## src/rtl/regfile_scoreboard_pkg.sv

```systemverilog
// Shared constants for the register file and its busy scoreboard.
package regfile_scoreboard_pkg;

    localparam int XLEN_DEFAULT = 32;  // core integer data width
    localparam int REG_ZERO     = 0;   // index of the hardwired-zero register

endpackage : regfile_scoreboard_pkg

```

## src/rtl/regfile_busy_tracker.sv

```systemverilog
// Per-register busy bits with set-over-clear priority and a registered count of busy entries.
module regfile_busy_tracker
    import regfile_scoreboard_pkg::*;
#(
    parameter  int DEPTH    = 32,
    parameter  int ZERO_REG = 1,
    localparam int AW       = $clog2(DEPTH),
    localparam int CW       = $clog2(DEPTH + 1)
) (
    input  logic             clk,
    input  logic             rstn,
    input  logic             iss_en_i,
    input  logic [AW-1:0]    iss_addr_i,
    input  logic             wr_en_i,
    input  logic [AW-1:0]    wr_addr_i,
    output logic [DEPTH-1:0] busy_o,
    output logic [CW-1:0]    busy_cnt_o
);

    localparam bit ZERO_REG_B = (ZERO_REG != 0);

    logic [DEPTH-1:0] busy_q, busy_d;
    logic [CW-1:0]    cnt_q, cnt_d;
    logic             set_ok, clr_ok, set_eff, clr_eff;

    assign set_ok = iss_en_i && !(ZERO_REG_B && iss_addr_i == AW'(REG_ZERO));
    assign clr_ok = wr_en_i  && !(ZERO_REG_B && wr_addr_i  == AW'(REG_ZERO));

    // The count only moves on real 0->1 / 1->0 transitions so it always equals popcount(busy).
    assign set_eff = set_ok && !busy_q[iss_addr_i];
    assign clr_eff = clr_ok && busy_q[wr_addr_i] && !(iss_en_i && iss_addr_i == wr_addr_i);

    always_comb begin
        // NOTE: every combinational output gets a default first so no path leaves it unassigned (no latch).
        busy_d = busy_q;
        // NOTE: blocking '=' here so the later set overrides the clear on a shared address;
        // the flops below use non-blocking '<=' only.
        if (clr_ok) busy_d[wr_addr_i]  = 1'b0;
        if (set_ok) busy_d[iss_addr_i] = 1'b1;
        cnt_d = cnt_q + CW'(set_eff) - CW'(clr_eff);
    end

    always_ff @(posedge clk or negedge rstn) begin
        if (!rstn) begin
            busy_q <= '0;
            cnt_q  <= '0;
        end else begin
            busy_q <= busy_d;
            cnt_q  <= cnt_d;
        end
    end

    assign busy_o     = busy_q;
    assign busy_cnt_o = cnt_q;

endmodule : regfile_busy_tracker

```

## src/rtl/regfile_scoreboard.sv

```systemverilog
// Integer register file: NREAD combinational read ports, one write port, optional x0 and
// write-to-read bypass, plus a busy scoreboard so decode can stall on RAW hazards.
module regfile_scoreboard
    import regfile_scoreboard_pkg::*;
#(
    parameter  int XLEN     = XLEN_DEFAULT,
    parameter  int DEPTH    = 32,
    parameter  int NREAD    = 2,
    parameter  int ZERO_REG = 1,
    parameter  int BYPASS   = 1,
    localparam int AW       = $clog2(DEPTH),
    localparam int CW       = $clog2(DEPTH + 1)
) (
    input  logic                  clk,
    input  logic                  rstn,
    input  logic [NREAD*AW-1:0]   rd_addr,
    output logic [NREAD*XLEN-1:0] rd_data,
    output logic [NREAD-1:0]      rd_busy,
    input  logic                  wr_en,
    input  logic [AW-1:0]         wr_addr,
    input  logic [XLEN-1:0]       wr_data,
    input  logic                  iss_en,
    input  logic [AW-1:0]         iss_addr,
    output logic [CW-1:0]         busy_cnt,
    output logic                  all_idle
);

    localparam bit ZERO_REG_B = (ZERO_REG != 0);
    localparam bit BYPASS_B   = (BYPASS != 0);

    logic [XLEN-1:0]  mem_q [DEPTH];
    logic [DEPTH-1:0] busy;
    logic             wr_ok;

    assign wr_ok = wr_en && !(ZERO_REG_B && wr_addr == AW'(REG_ZERO));

    // NOTE: the storage array is reset on purpose: every entry must read 0 after reset,
    // which rules out a RAM macro and costs a reset on each flop.
    always_ff @(posedge clk or negedge rstn) begin
        if (!rstn) begin
            for (int i = 0; i < DEPTH; i++) mem_q[i] <= '0;
        end else if (wr_ok) begin
            mem_q[wr_addr] <= wr_data;
        end
    end

    regfile_busy_tracker #(
        .DEPTH    (DEPTH),
        .ZERO_REG (ZERO_REG)
    ) u_busy (
        .clk        (clk),
        .rstn       (rstn),
        .iss_en_i   (iss_en),
        .iss_addr_i (iss_addr),
        .wr_en_i    (wr_en),
        .wr_addr_i  (wr_addr),
        .busy_o     (busy),
        .busy_cnt_o (busy_cnt)
    );

    // Reads are gated by rstn so a write racing an asserted reset never reaches a read port.
    for (genvar g = 0; g < NREAD; g++) begin : g_rd
        logic [AW-1:0] addr;
        logic          zero, hit;

        assign addr = rd_addr[g*AW +: AW];
        assign zero = ZERO_REG_B && addr == AW'(REG_ZERO);
        assign hit  = BYPASS_B && wr_en && wr_addr == addr;

        assign rd_data[g*XLEN +: XLEN] = (!rstn || zero) ? '0 :
                                         hit             ? wr_data : mem_q[addr];
        assign rd_busy[g] = !zero && busy[addr] && !hit;
    end

    assign all_idle = (busy_cnt == '0);

endmodule : regfile_scoreboard
```

## config.mk

```make
export PLATFORM = asap7
export DESIGN_NAME = regfile_scoreboard
export DESIGN_NICKNAME = d
export VERILOG_FILES = /design/src/rtl/regfile_scoreboard_pkg.sv /design/src/rtl/regfile_busy_tracker.sv /design/src/rtl/regfile_scoreboard.sv
export SDC_FILE = /design/constraint.sdc
export NUM_CORES = 2
export LEC_CHECK = 0
export ABC_AREA = 1
export BUFFER_PORTS_ARGS = -buffer_cell BUFx2_ASAP7_75t_R
export CAP_MARGIN = 10
export CORE_MARGIN = 1
export CORE_UTILIZATION = 61
export CORNER = TC
export CTS_CLUSTER_DIAMETER = 8
export DETAILED_ROUTE_END_ITERATION = 7
export PLACE_DENSITY = 0.85
export SYNTH_ARGS = -nofsm -noshare
export SYNTH_HDL_FRONTEND = slang
export SYNTH_HIERARCHICAL = 1
export SYNTH_MINIMUM_KEEP_SIZE = 0
export SYNTH_SLANG_ARGS = --single-unit
```

## constraint.sdc

```tcl
# times in ps, capacitances in fF
create_clock -name clk -period 360 [get_ports clk]
set_input_delay 18 -clock clk [delete_from_list [all_inputs] [get_ports clk]]
set_output_delay 18 -clock clk [all_outputs]
set_load 0.5 [all_outputs]
```

Word level (Yosys, flattened, before mapping)
Index checks and enable logic that the tools add are counted.
{ "op_classes": {"addsub": 2, "n_lt_le_gt_ge": 10, "n_eq_ne": 3, "n_mux": 27, "bitwise": 6, "n_reduce_logical": 31} }
{ "op_table": {"columns": ["op", "n"], "rows": [
  ["bitwise mux 1024 bit", 1],
  ["2-to-1 mux 32 bit", 11],
  ["binary-select mux 32 bit (select 5 bit)", 2],
  ["demux 32 bit (select 5 bit)", 1],
  ["bitwise AND 32 bit", 1],
  ["inverter 32 bit", 1],
  ["OR 32 bit", 1],
  ["< comparator 5 x 6 -> 1 bit (second input constant)", 4],
  ["binary-select mux 1 bit (select 5 bit)", 4],
  ["zero test 5 bit", 4],
  [">= comparator 6 bit (second input constant)", 3],
  ["inverter 5 -> 6 bit", 3],
  ["equality test 5 bit", 3],
  ["logical AND 1 bit", 15],
  ["demux 1 bit (select 5 bit)", 2],
  [">= comparator 5 x 1 -> 1 bit (second input constant)", 2],
  ["zero test 1 bit", 9],
  ["adder 6 x 1 -> 6 bit", 1],
  ["zero test 6 bit", 1],
  ["< comparator 6 x 1 -> 1 bit (second input constant)", 1],
  ["2-to-1 mux 1 bit", 6],
  ["subtractor 6 x 1 -> 6 bit", 1],
  ["logical OR 1 bit", 2]
]} }
{ "word_totals": {"ff_bits": 1062, "in_bits": 56, "wordCells": 113} }

Longest topological paths before layout
{ "logic_depth": {"ltp_word": 9, "depth_mapped": 15, "mapped_depth_nobuf": 14} }

Cells and area by module
Netlist, hierarchy kept.
{ "by_module_without_submodules": {"columns": ["mod", "n_inst", "cells_each", "area_per_inst_um2", "seq_area_each_um2"], "rows": [
  ["regfile_scoreboard", 1, 7494, 1005.568, 376.047],
  ["regfile_busy_tracker", 1, 493, 56.789, 14.026]
]} }

Worst setup path after synthesis
Ideal clock, no wire load.
{ "synth_path": {"path_type": "register -> register", "start": "register u_busy.busy_q[29] (netlist: u_busy/busy_o[29])", "end": "register u_busy.cnt_q[5] (netlist: u_busy/busy_cnt_o[5])", "setup_time_ps": 21.5, "arrival_ps": 315.7, "slack_ps": 22.8, "path_stages_with_launch": 14, "path_buffers": 0, "cell_sequence": "DFFASRHQNx1 -> INVx1 -> NAND2x1 -> AOI21x1 -> OAI21x1 -> NAND2x1 -> NOR2x1 -> NAND3x2 -> NAND3x1 -> NAND2x1 -> OAI21x1 -> NOR2x1 -> OAI21x1 -> NAND2x2"} }
{ "synth_via": {"elab_chain_len": 6, "elab_cells_between_ends": 10} }
{ "synth_lines": {"columns": ["item", "line_no", "text"], "rows": [
  ["start, declared", "regfile_busy_tracker.sv:22", "logic [DEPTH-1:0] busy_q, busy_d;"],
  ["start signal, assigned", "regfile_busy_tracker.sv:48", "busy_q <= busy_d;"],
  ["binary-select mux 1 bit (select 5 bit)", "regfile_busy_tracker.sv:30", "assign set_eff = set_ok && !busy_q[iss_addr_i];"],
  ["2-to-1 mux 1 bit (implied by the code)", "regfile_busy_tracker.sv:30", null],
  ["zero test 1 bit", "regfile_busy_tracker.sv:30", null],
  ["logical AND 1 bit", "regfile_busy_tracker.sv:30", null],
  ["adder 6 x 1 -> 6 bit", "regfile_busy_tracker.sv:40", "cnt_d = cnt_q + CW'(set_eff) - CW'(clr_eff);"],
  ["subtractor 6 x 1 -> 6 bit *", "regfile_busy_tracker.sv:40", null],
  ["net u_busy.cnt_d[5]", "regfile_busy_tracker.sv:23", "logic [CW-1:0] cnt_q, cnt_d;"],
  ["end signal, assigned", "regfile_busy_tracker.sv:49", "cnt_q <= cnt_d;"],
  ["end, declared", "regfile_busy_tracker.sv:23", null]
]} }
The timed path passes the listed nets; every way through them passes the cells marked *. The select of a mux whose other input is x is not followed.
A chain may end at the register's enable or synchronous reset.

Worst setup path in the final report
{ "layout_path": {"start": "input rd_addr[5]", "end": "output rd_data[35]"} }
{ "layout_via": {"elab_chain_len": 6, "elab_cells_between_ends": 10} }
{ "layout_lines": {"columns": ["item", "line_no", "text"], "rows": [
  ["start, declared", "regfile_scoreboard.sv:16", "input logic [NREAD*AW-1:0] rd_addr,"],
  ["inverter 5 -> 6 bit (implied by the code)", "regfile_scoreboard.sv:71", "hit ? wr_data : mem_q[addr];"],
  ["binary-select mux 32 bit (select 5 bit)", "regfile_scoreboard.sv:71", null],
  ["2-to-1 mux 32 bit (implied by the code) (2 in a row)", "regfile_scoreboard.sv:71", null],
  ["2-to-1 mux 32 bit", "regfile_scoreboard.sv:71", null],
  ["2-to-1 mux 32 bit *", "regfile_scoreboard.sv:70", "assign rd_data[g*XLEN +: XLEN] = (!rstn || zero) ? '0 :"],
  ["end, declared", "regfile_scoreboard.sv:17", "output logic [NREAD*XLEN-1:0] rd_data,"]
]} }
Every way passes the cells marked *; elsewhere a longest branch is shown, timed or not. The select of a mux whose other input is x is not followed.

==> run_results.csv <==
group,metric,value,unit
setup_path,reg2reg_slack,3,ps
drt,drt-m2-wl,7980,um
grt,grt_usage,20.4,%
synth,synth_comb_area_leader,"compound AO/OA/AOI/OAI gates",
place,placed_area,1110,um^2
power_and_ir_drop,leakage,0.861,uW
setup_path,crit_chain,"BUFx8, NOR2x2, BUFx10, NAND2x1, NAND3x1, OAI21x1, NOR2x1, AOI21x1, AOI21x1, BUFx2",
setup_path,crit_path_max_fanout,52,
job,maxCapViolCount,0,
timing,setup_violations,49,
setup_path,slowest_stage,"NAND2x1",
synth,yosys.area_share.simple,20.3,%
setup_path,r2r_end,"u_busy/busy_cnt_o[5]",
grt,grt_max_degree,120,
clocking,path_clk_slew,16,ps
timing,fin_skew,4.94,ps
setup_path,critical-path-top-delay-family,"simple AND/OR/NAND/NOR gates",
place,place_ws,1.64,ps
setup_path,critPathCapture,"rd_data[35]",
drt,antenna_left,0,
status,outcome,"complete, but fails checks",
cells_and_area,fin_util,69.2,%
drt,routed_wl,33200,um
status,violations,"slew limit, setup timing",
setup_path,crit_buf_inv,3,
place,gp_congestion,0.634,
synth,ys_seq_area_share,36.7,%
power_and_ir_drop,peakVddDrop,6150,uV
drt,via_per_inst,8.79,
setup_path,slowest_delay,53,ps
drt,dr_wl_m4,7730,um
setup_path,startpoint,"rd_addr[5]",
timing,setup_ws,-50.5,ps
synth,yosysUniqueCellTypes,47,
clocking,cts.sinks,1029,
synth,synth_xor_area_share,0.291,%
die,io_pins,129,
synth,ys_ff_latch,1029,
synth,synthCells,7987,
synth,synthAdderAreaFrac,0,%
timing,max_freq,2440,MHz
place,dpl.hpwl,20700,um
setup_path,reg2regPathDepth,14,
die,core_area,1730,um^2
power_and_ir_drop,powerDensity,9890,nW/um^2
timing,hold_viol_final,0,
setup_path,cp.depth,10,
setup_path,cp-end-kind,"primary output",
timing,finalMaxSlewViolations,74,
die,die_w,43.7,um
die,start_util,61.3,%
cells_and_area,nets,9461,
drt,drc,0,
synth,synth-async-reset-ratio,100,%
clocking,clock_latency,115,ps
drt,dr.pass1.iters,6,
clocking,ctsLongestPathBuffers,3,
clocking,cts_root_buf,"BUFx8",
clocking,cts-htree-levels,3,
cells_and_area,stdcell_area,1200,um^2
setup_path,cp_data_required_time,342,ps
timing,rsz0062_at_grt,"true",
setup_path,r2r-start,"u_busy/busy_o[2]",
synth,syn_avg_cell_area,0.133,um^2
clocking,numCtsBuffers,87,
drt,detail_route.wl_per_cell,3.37,um
synth,ys_warn_count,33,
timing,timing.slew.headroom,-31.4,%
min_path,hp-class,"primary input to register",
setup_path,crit_type,"primary input to primary output",
place,numPortBuffers,128,
timing,tightestPinTransition,420,ps
die,die_area,1910,um^2
drt,drtIter0Drc,2208,
timing,period_minus_slack,411,ps
setup_path,worstSetupStartpointType,"primary input",
setup_path,crit_arrival,393,ps
synth,synth-compound-area-share,34.2,%
synth,synth_area,1060,um^2
timing,setup_tns,-604,ps
cells_and_area,antenna_cells,0,
grt,first_global_vias,75873,
die,die_h,43.7,um
drt,via_count,86717,
die,num_rows,154,
cells_and_area,drive_gt1_share,24.2,%
grt,grt_pass1_wl,47400,um
setup_path,cp_common_cell,"AOI21x1",
clocking,tritoncts,"built",
cells_and_area,areaGrowthSynthToFinish,12.9,%
grt,overflow,0,
synth,synth_ff_type,"DFFASRHQNx1",
drt,wl_m3,16000,um
timing,min_period_over_period,114,%
logic make-up after synthesis:
group / count (synthesis)
xor gates and xnor gates: 19
AOI/OAI and AO/OA: 3296
DFF: 1029
buffers and inverters: 1272
and+or+nand+nor: 2368
other: 3
Yosys cell counts, types with 17 or more instances:
library cell	instances	share of area, %
BUFx2	422	2.9
BUFx5	17	0.19
OAI21x1	801	8.8
NOR2x1	1248	10
NOR3x1	17	0.26
NAND2x2	35	0.48
AOI22x1	68	0.93
BUFx3	159	1.3
AOI211x1	135	2.2
OA211x2	21	0.23
AND2x2	161	1.3
OAI22x1	37	0.51
AND3x1	38	0.31
BUFx12f	22	0.54
AO21x1	807	6.6
BUFx4f	32	0.35
OA21x2	800	7.7
NAND3x1	55	0.83
DFFASRHQNx1	1029	37
BUFx6f	53	0.73
AOI21x1	554	6.1
AOI221x1	21	0.40
NAND2x1	789	6.5
AO221x1	47	0.65
INVx1	528	2.2
layer usage:
metal	GRT usage, %	vias up	part of all wire, %
M7	0	-	0
M6	0.151	0	0.23
M5	5.22	58	4.4
M4	8.97	1162	23
M3	41.2	10844	48
M2	44.8	46273	24
M1	-	28380	-
layout make-up:
| class | count | area, um^2 |
|---|---|---|
| multi-input cells | 5683 | 583 |
| fillers | 8000 | 534 |
| flip-flops and latches | 1029 | 390 |
| repair buffers | 1019 | 101 |
| tie cells | 1030 | 45.1 |
| clock buffers | 101 | 29.0 |
| inverters | 554 | 26.0 |
| clock inverters | 59 | 13.9 |
| well taps | 386 | 11.3 |
| repair inverters | 1 | 0.117 |
where the power goes:
| group | internal, uW | switching (uW) |
|---|---|---|
| clock network | 1860 | 1690 |
| logic | 1810 | 2050 |
| registers | 3830 | 614 |
worst min path at each step:
| stage | from | endpoint | cells past startpoint |
|---|---|---|---|
| 6_report | wr_data[1] | mem_q[833] | 4 |
| 5_1_grt | wr_data[29] | mem_q[893] | 5 |
| 4_1_cts | wr_data[29] | mem_q[381] | 5 |
| 3_5_place_dp | rstn | mem_q[299] | 1 |
| 3_3_place_gp | rstn | mem_q[299] | 1 |
| 2_1_floorplan | rstn | mem_q[0] | 0 |
state kept, by name, indices dropped and copies added (netlist names):
name	cells
u_busy/busy_cnt_o	6
u_busy/busy_o	31
mem_q	992
worst register-to-register path, stage by stage (launching register included):
cell	delay, ps
DFFASRHQNx1	65
BUFx3	29
NOR2x1	16
INVx1	15
AOI21x1	16
OAI21x1	14
NAND2x1	17
NOR2x1	20
NAND3x2	27
XOR2x1	33
NAND2x1	18
OAI21x1	26
NOR2x1	21
OAI21x1	22
NAND2x2	10
layout by cell type (no fill, tap or decap), drive strengths merged, types with 554 or more instances in the layout:
cell | Yosys | final
AO21 | 807 | 807
AOI21 | 554 | 554
BUF | 718 | 1120
DFFASRHQN | 1029 | 1029
INV | 554 | 586
NAND2 | 824 | 824
NOR2 | 1257 | 1257
OA21 | 800 | 800
OAI21 | 801 | 801
TIEHI | 2 | 1029
stage by stage:
stage          hold WS (ps)  power [uW]  std cells
2_1_floorplan         -3.16        7360       9014
3_3_place_gp           28.6        7830       9205
3_5_place_dp           28.1        7900       9205
4_1_cts               0.119       11600       9766
5_1_grt                3.71       12100       9862
6_report               7.37       11900       9862
timing repair:
action                                  in CTS  in global routing
setup buffers                              213                 95
gates cloned                                 0                  2
pin swaps                                  112                112
endpoints found under the setup margin      52                 66
hold buffers                               188                  0
gates resized for setup                     57                 50
hold endpoints to repair                  1514                  0
No activity file was read; power rests on OpenSTA's default activity.
